==> src/rtl/branch_predict_ctrl.sv <==
// Dynamic branch predictor with a table of 2-bit saturating counters.
// It resolves ID-stage branches, flags mispredicts, trains the table and keeps statistics.
module branch_predict_ctrl #(
    parameter int IDX_BITS = 6,
    parameter int CNT_BITS = 16
) (
    input  logic                clk,
    input  logic                rst_n,
    input  logic [31:0]         if_pc,
    output logic                pred_taken,
    input  logic                id_valid,
    input  logic                id_is_branch,
    input  logic                id_stall,
    input  logic [31:0]         id_pc,
    input  logic                id_pred_taken,
    input  logic                cmp_result,
    output logic                mispredict,
    input  logic                clr_stats,
    output logic [CNT_BITS-1:0] branch_cnt,
    output logic [CNT_BITS-1:0] mispred_cnt
);

    localparam int ENTRIES = 1 << IDX_BITS;

    logic [1:0]          counters [ENTRIES];
    logic                upd_valid;
    logic [IDX_BITS-1:0] upd_idx;
    logic                upd_taken;
    logic [1:0]          upd_new;
    logic [IDX_BITS-1:0] if_idx;
    logic [1:0]          eff;
    logic                res;
    logic                unused_pc_bits;

    function automatic logic [1:0] sat(input logic [1:0] cnt, input logic taken);
        if (taken)
            return (cnt == 2'b11) ? cnt : cnt + 2'd1;
        else
            return (cnt == 2'b00) ? cnt : cnt - 2'd1;
    endfunction

    assign if_idx  = if_pc[IDX_BITS+1:2];
    assign upd_new = sat(counters[upd_idx], upd_taken);

    // The entry being written this cycle is forwarded so fetch sees the trained value at once.
    assign eff        = (upd_valid && (upd_idx == if_idx)) ? upd_new : counters[if_idx];
    assign pred_taken = eff[1];

    assign res        = id_valid & id_is_branch & ~id_stall;
    assign mispredict = rst_n & res & (cmp_result ^ id_pred_taken);

    assign unused_pc_bits = ^{if_pc[31:IDX_BITS+2], if_pc[1:0],
                              id_pc[31:IDX_BITS+2], id_pc[1:0]};

    always_ff @(posedge clk or negedge rst_n) begin
        if (!rst_n) begin
            upd_valid <= 1'b0;
            upd_idx   <= '0;
            upd_taken <= 1'b0;
        end else begin
            upd_valid <= res;
            if (res) begin
                upd_idx   <= id_pc[IDX_BITS+1:2];
                upd_taken <= cmp_result;
            end
        end
    end

    always_ff @(posedge clk or negedge rst_n) begin
        if (!rst_n) begin
            for (int i = 0; i < ENTRIES; i++)
                counters[i] <= 2'b01;
        end else if (upd_valid) begin
            counters[upd_idx] <= upd_new;
        end
    end

    // A clear takes priority over any increment landing on the same edge.
    always_ff @(posedge clk or negedge rst_n) begin
        if (!rst_n) begin
            branch_cnt  <= '0;
            mispred_cnt <= '0;
        end else if (clr_stats) begin
            branch_cnt  <= '0;
            mispred_cnt <= '0;
        end else begin
            if (res && (branch_cnt != '1))
                branch_cnt <= branch_cnt + CNT_BITS'(1);
            if (mispredict && (mispred_cnt != '1))
                mispred_cnt <= mispred_cnt + CNT_BITS'(1);
        end
    end

endmodule

==> config.mk <==
export PLATFORM = asap7
export DESIGN_NAME = branch_predict_ctrl
export DESIGN_NICKNAME = d
export VERILOG_FILES = /design/src/rtl/branch_predict_ctrl.sv
export SDC_FILE = /design/constraint.sdc
export NUM_CORES = 1
export LEC_CHECK = 0
export ABC_CLOCK_PERIOD_IN_PS = 450
export BUFFER_PORTS_ARGS = -buffer_cell BUFx2_ASAP7_75t_R
export CAP_MARGIN = 20
export CORE_AREA = 2.5 2.5 21.8 22
export CORNER = BC
export DETAILED_ROUTE_END_ITERATION = 10
export DIE_AREA = 0 0 24.3 24.5
export MAX_ROUTING_LAYER = M5
export PLACE_DENSITY = 0.72
export RECOVER_POWER = 50
export SLEW_MARGIN = 0
export SYNTH_ARGS = -nofsm -noshare
export SYNTH_HDL_FRONTEND = slang
export SYNTH_SLANG_ARGS = --single-unit
==> constraint.sdc <==
# times in ps, capacitances in fF
create_clock -name clk -period 450 [get_ports clk]
set_input_delay 135 -clock clk [delete_from_list [all_inputs] [get_ports clk]]
set_output_delay 135 -clock clk [all_outputs]
set_load 10 [all_outputs]
# After elaboration in Yosys (flattened, before gate mapping)
# Index checks and enable logic that the tools add are counted.
classes:
  add_sub_neg: 4
  order_cmp: 3
  n_eq_ne: 4
  mux: 17
  bitwise: 8
  n_reduce_logical: 7
ops:
  columns: ["cell", "n"]
  rows:
  - ["bitwise mux 128 bit", 1]
  - ["2-to-1 mux 16 bit", 4]
  - ["adder 16 x 1 -> 16 bit, second input constant", 2]
  - ["inequality test 16 bit, second input constant", 2]
  - ["binary-select mux 2 bit (select 6 bit)", 2]
  - ["2-to-1 mux 2 bit", 9]
  - [">= comparator 7 bit, second input constant", 2]
  - ["inverter 6 -> 7 bit", 2]
  - ["demux 2 bit (select 6 bit)", 1]
  - ["< comparator 7 x 1 -> 1 bit, second input constant", 1]
  - ["== test 6 bit", 1]
  - ["AND 1 bit", 4]
  - ["logical AND 1 bit", 4]
  - ["nonzero test 2 bit", 2]
  - ["adder 2 x 1 -> 2 bit, second input constant", 1]
  - ["== test 2 bit, second input constant", 1]
  - ["zero test 2 bit", 1]
  - ["subtractor 2 x 1 -> 2 bit, second input constant", 1]
  - ["inverter 1 bit", 1]
  - ["bitwise XOR 1 bit", 1]
word_totals:
  register_bits: 168
  inputBits: 72
  output_inout_bits: 34
  elab_cells: 112

# Longest topological paths before layout
depth:
  ltp_word: 8
  ltp_mapped: 11
  ltp_nobuf: 8

# Worst setup path after synthesis
# OpenSTA, ideal clock, no wires.
synth_path:
  kind: "input -> output"
  startpoint: "input port if_pc[2]"
  endpoint: "output port pred_taken"
  t_arrival_ps: 336.9
  t_required_ps: 315.0
  setup_slack_ps: -21.9
  path_stages: 8
  path_buffers: 3
  cell_sequence: "BUFx2 -> BUFx2 -> BUFx2 -> XNOR2x2 -> OR4x1 -> OR4x1 -> AOI21x1 -> AOI22x1"
synth_between:
  elab_chain_cells: 5
  elab_cells_between_ends: 7
  cone_classes: "eq/ne: 1; mux: 4; bitwise: 1; reduce/logical: 1"
synth_lines:
  columns: ["item", "line", "source"]
  rows:
  - ["from (decl)", "9", "input logic [31:0] if_pc,"]
  - ["inverter 6 -> 7 bit (not written as such)", "46", "assign eff = (upd_valid && (upd_idx == if_idx)) ? upd_new : counters[if_idx];"]
  - ["binary-select mux 2 bit (select 6 bit)", "46", null]
  - ["2-to-1 mux 2 bit (not written as such) (2 in a row)", "46", null]
  - ["2-to-1 mux 2 bit *", "46", null]
  - ["to (decl)", "10", "output logic pred_taken,"]
# Mark *: on every way between the ends. The rest lies on a longest branch, timed or not. The select of a mux whose other input is x is not followed.

# Worst setup path in the final report
layout_path:
  startpoint: "register upd_idx[0]"
  endpoint: "output port pred_taken"
layout_between:
  elab_chain_cells: 8
  elab_cells_between_ends: 14
  cone_classes: "add/sub: 2; eq/ne: 2; mux: 7; bitwise: 1; reduce/logical: 2"
layout_lines:
  columns: ["item", "line", "source"]
  rows:
  - ["from (decl)", "27", "logic [IDX_BITS-1:0] upd_idx;"]
  - ["from (signal assigned)", "63", "upd_idx <= id_pc[IDX_BITS+1:2];"]
  - ["inverter 6 -> 7 bit (not written as such)", "43", "assign upd_new = sat(counters[upd_idx], upd_taken);"]
  - ["binary-select mux 2 bit (select 6 bit)", "43", null]
  - ["2-to-1 mux 2 bit (not written as such) (2 in a row)", "43", null]
  - ["subtractor 2 x 1 -> 2 bit (tied with other cells)", "39", "return (cnt == 2'b00) ? cnt : cnt - 2'd1;"]
  - ["2-to-1 mux 2 bit (on tied branches)", "39, 37", null]
  - ["2-to-1 mux 2 bit", "36", "if (taken)"]
  - ["2-to-1 mux 2 bit *", "46", null]
# Marked as above.

==> run_results.csv <==
group,metric,value,unit
route,routed-wl-m4,551,µm
outcome,violations,"capacitance limit, slew limit, setup timing",
setup_path,slowest_delay,42,ps
floorplanning,num_rows,71,
route,routed-wl-m3,1.565,mm
setup_path,crit_chain,"BUFx6f -> BUFx12f -> BUFx12f -> NAND2x1 -> OA211x2 -> AO21x1 -> OA21x2 -> OR4x1 -> OR3x2 -> OAI21x1 -> AOI22x1 -> BUFx6f",
setup_path,r2r_slack,95,ps
floorplanning,die_x,24.30,µm
logic_synthesis,synthDistinctLibCells,34,
placement,place.port_buffers,53,
floorplanning,ioPinCount,106,
route,dr.pass1.iters,4,
logic_synthesis,syn_area,146.9,µm²
logic_synthesis,yosysSeqAreaShare,43.35,%
placement,hpwl,2.179,mm
setup_path,crit_fanout,8,
worst_hold_path,hp-class,"reg2reg",
timing,slew_viol_final,99,
logic_synthesis,async_flop_share,100.0,%
logic_synthesis,synth_top_area_share,43.35,%
setup_path,required,315,ps
logic_synthesis,ys.flop_type,"DFFASRHQNx1",
cts,clockRootBuffer,"BUFx4",
power_and_ir_drop,vdd_drop_max,0.003555,V
grt,overflow,0,
outcome,status,"finished, violations left",
floorplanning,start_util,39.86,%
cts,cts_sinks,168,
setup_path,startpoint_type,"register",
power_and_ir_drop,p_comb_share,37.6,%
cts,cts-htree-levels,4,
logic_synthesis,synth_area_leaders,"DFFASRHQNx1, NAND2x1, OA21x2",
route,antenna_left,0,
logic_synthesis,ys_seq_elements,168,
final_layout,postLayoutCellArea,168.7,µm²
final_layout,drive_above_1_share,31.46,%
timing,setup_viol,1,
logic_synthesis,yosysWarningCount,1,
power_and_ir_drop,switching_share,36.76,%
timing,max_freq,2.138,GHz
setup_path,worstPathArrival,333,ps
route,drt-wirelength-per-cell,2.290,µm
cts,numCtsBuffers,17,
final_layout,nNetsFinal,1397,
timing,relSlewSlack,-9.065,%
floorplanning,die-height,24.50,µm
power_and_ir_drop,leakage,92.94,nW
grt,grt_usage,8.889,%
setup_path,cp-end-kind,"output port",
route,num_vias,10920,
floorplanning,design.core.area,368.5,µm²
route,drt-m2-wl,1.232,mm
power_and_ir_drop,switchingPower,0.6464,mW
final_layout,num_antenna_cells,0,
route,drc,0,
setup_path,critPathLaunch,"upd_idx[0]",
power_and_ir_drop,total_power,1.759,mW
grt,grt_pass1_vias,9551,
timing,finalCriticalPeriod,467.7,ps
cts,cts_tree,"done",
power_and_ir_drop,power_frac_clock,29.7,%
setup_path,slowest_stage,"DFFASRHQNx1",
grt,grt_max_degree,87,
worst_hold_path,hold_path.startpoint,"mispred_cnt[15]",
logic_synthesis,yosysTopAreaCell,"DFFASRHQNx1",
placement,place_area,159.5,µm²
final_layout,fin_util,45.77,%
timing,grt_setup_unrepaired,"yes",
cts,clkTransAtPathRegs,13,ps
power_and_ir_drop,seqPwrFrac,32.6,%
power_and_ir_drop,powerDensity,10430,nW/µm²
cts,clock_latency,65,ps
cts,cts_buffer_depth,2,
timing,worstMarginPinSlew,349.0,ps
placement,gp_congestion,0.6322,
cts,hold_buffers,0,
timing,finalWorstSetupSlack,-17.67,ps
timing,fin_crit_sh,103.9,%
logic_synthesis,syn_inst,1098,
final_layout,syn2layout_area_growth,14.84,%
setup_path,cp.buffers_inverters,4,
logic_synthesis,synth_area_per_cell,0.1338,µm²
floorplanning,dieArea,595.4,µm²
setup_path,r2r-start,"upd_idx[0]",
setup_path,crit_type,"reg2out",
timing,fin_setup_tns,-17.67,ps
logic_synthesis,yosysMostFrequentCell,"NAND2x1",
logic_synthesis,synthTopCellsByCount,"NAND2x1, DFFASRHQNx1, OA21x2, INVx1, AO21x1",
job,cap_viol_max_count,1,
timing,hold_viol_final,0,
setup_path,crit_family,"compound AO/OA/AOI/OAI gates",
timing,fin_worst_skew,4.865,ps
grt,grt_pass1_wl,5.185,mm
power_and_ir_drop,internal_power,1.112,mW
route,drtIter0Drc,336,
route,drt_wl_total,3.389,mm
route,vias_per_cell,7.380,
-- final timing paths --
check	endpoint	cells past startpoint
max in group asynchronous	counters[18]	2
hold / removal	mispred_cnt[15]	1
setup / recovery	pred_taken	12
hold reg to reg	mispred_cnt[15]	1
setup reg to reg	counters[27]	12
min in group asynchronous	mispred_cnt[13]	2
-- layout by cell type (no fill, tap or decap), types with 9 or more instances in the layout --
master	synthesis	final
OR4x1	19	19
OA211x2	84	84
AND3x1	35	35
BUFx3	6	38
BUFx6f	17	13
NAND2x1	230	230
DFFASRHQNx1	168	168
BUFx2	55	56
AND2x2	12	10
OR3x1	34	33
NOR2x1	21	19
TIEHIx1	1	168
BUFx10	0	17
OR2x2	11	11
INVx1	119	119
AO21x1	99	99
OAI21x1	9	9
XNOR2x2	12	12
OA21x2	135	135
-- power by group through the flow --
stage	logic, mW	registers, mW	clock network, mW
2_1_floorplan	0.573	0.571	0
3_3_place_gp	0.601	0.583	0
3_5_place_dp	0.606	0.584	0
4_1_cts	0.656	0.573	0.525
5_1_grt	0.688	0.579	0.543
6_report	0.662	0.574	0.523
-- per-stage QoR --
stage | hold slack, ps | cells | setup slack, ps
3_3_place_gp | 41.65 | 1422 | -15.37
4_1_cts | 42.50 | 1479 | -15.59
3_5_place_dp | 42.24 | 1422 | -15.96
5_1_grt | 42.88 | 1480 | -27.25
6_report | 42.66 | 1480 | -17.67
2_1_floorplan | 39.81 | 1265 | 0.8021
-- layer usage --
layer	share of wire, %	track usage (%)	vias to the layer above
M4	16	3.260	56
M3	46	13.12	809
M2	36	16.07	6093
M1	-	-	3964
M6	0	-	0
M7	0	-	-
M5	1.2	0.8621	0
-- what timing repair did --
item / 4_1_cts / 5_1_grt
pin swaps: 10 / 7
setup buffers: 17 / 1
resized for setup: 26 / 3
setup endpoints to repair: 1 / 1
cloned: 8 / 0
-- cells by family after synthesis --
logic type	synth area share (%)
AOI/OAI and AO/OA	23.89
other	0.02978
DFF	43.35
buffers and inverters	8.516
xor gates and xnor gates	1.419
and+or+nand+nor	22.61
adders and majority gates	0.1787
-- sequential cells by signal, indices dropped and copies added (netlist names) --
name,cells
upd_valid,1
mispred_cnt,16
counters,128
upd_taken,1
upd_idx,6
branch_cnt,16
-- cell type report --
type | instances | area (µm²)
fillers | 1800 | 199.8
clock inverters | 9 | 1.108
multi-input cells | 730 | 71.24
clock buffers | 23 | 4.447
inverters | 122 | 5.395
tie cells | 168 | 7.348
well taps | 142 | 4.141
repair buffers | 118 | 11.33
flip-flops and latches | 168 | 63.69
No activity file was read; power rests on OpenSTA's default activity.
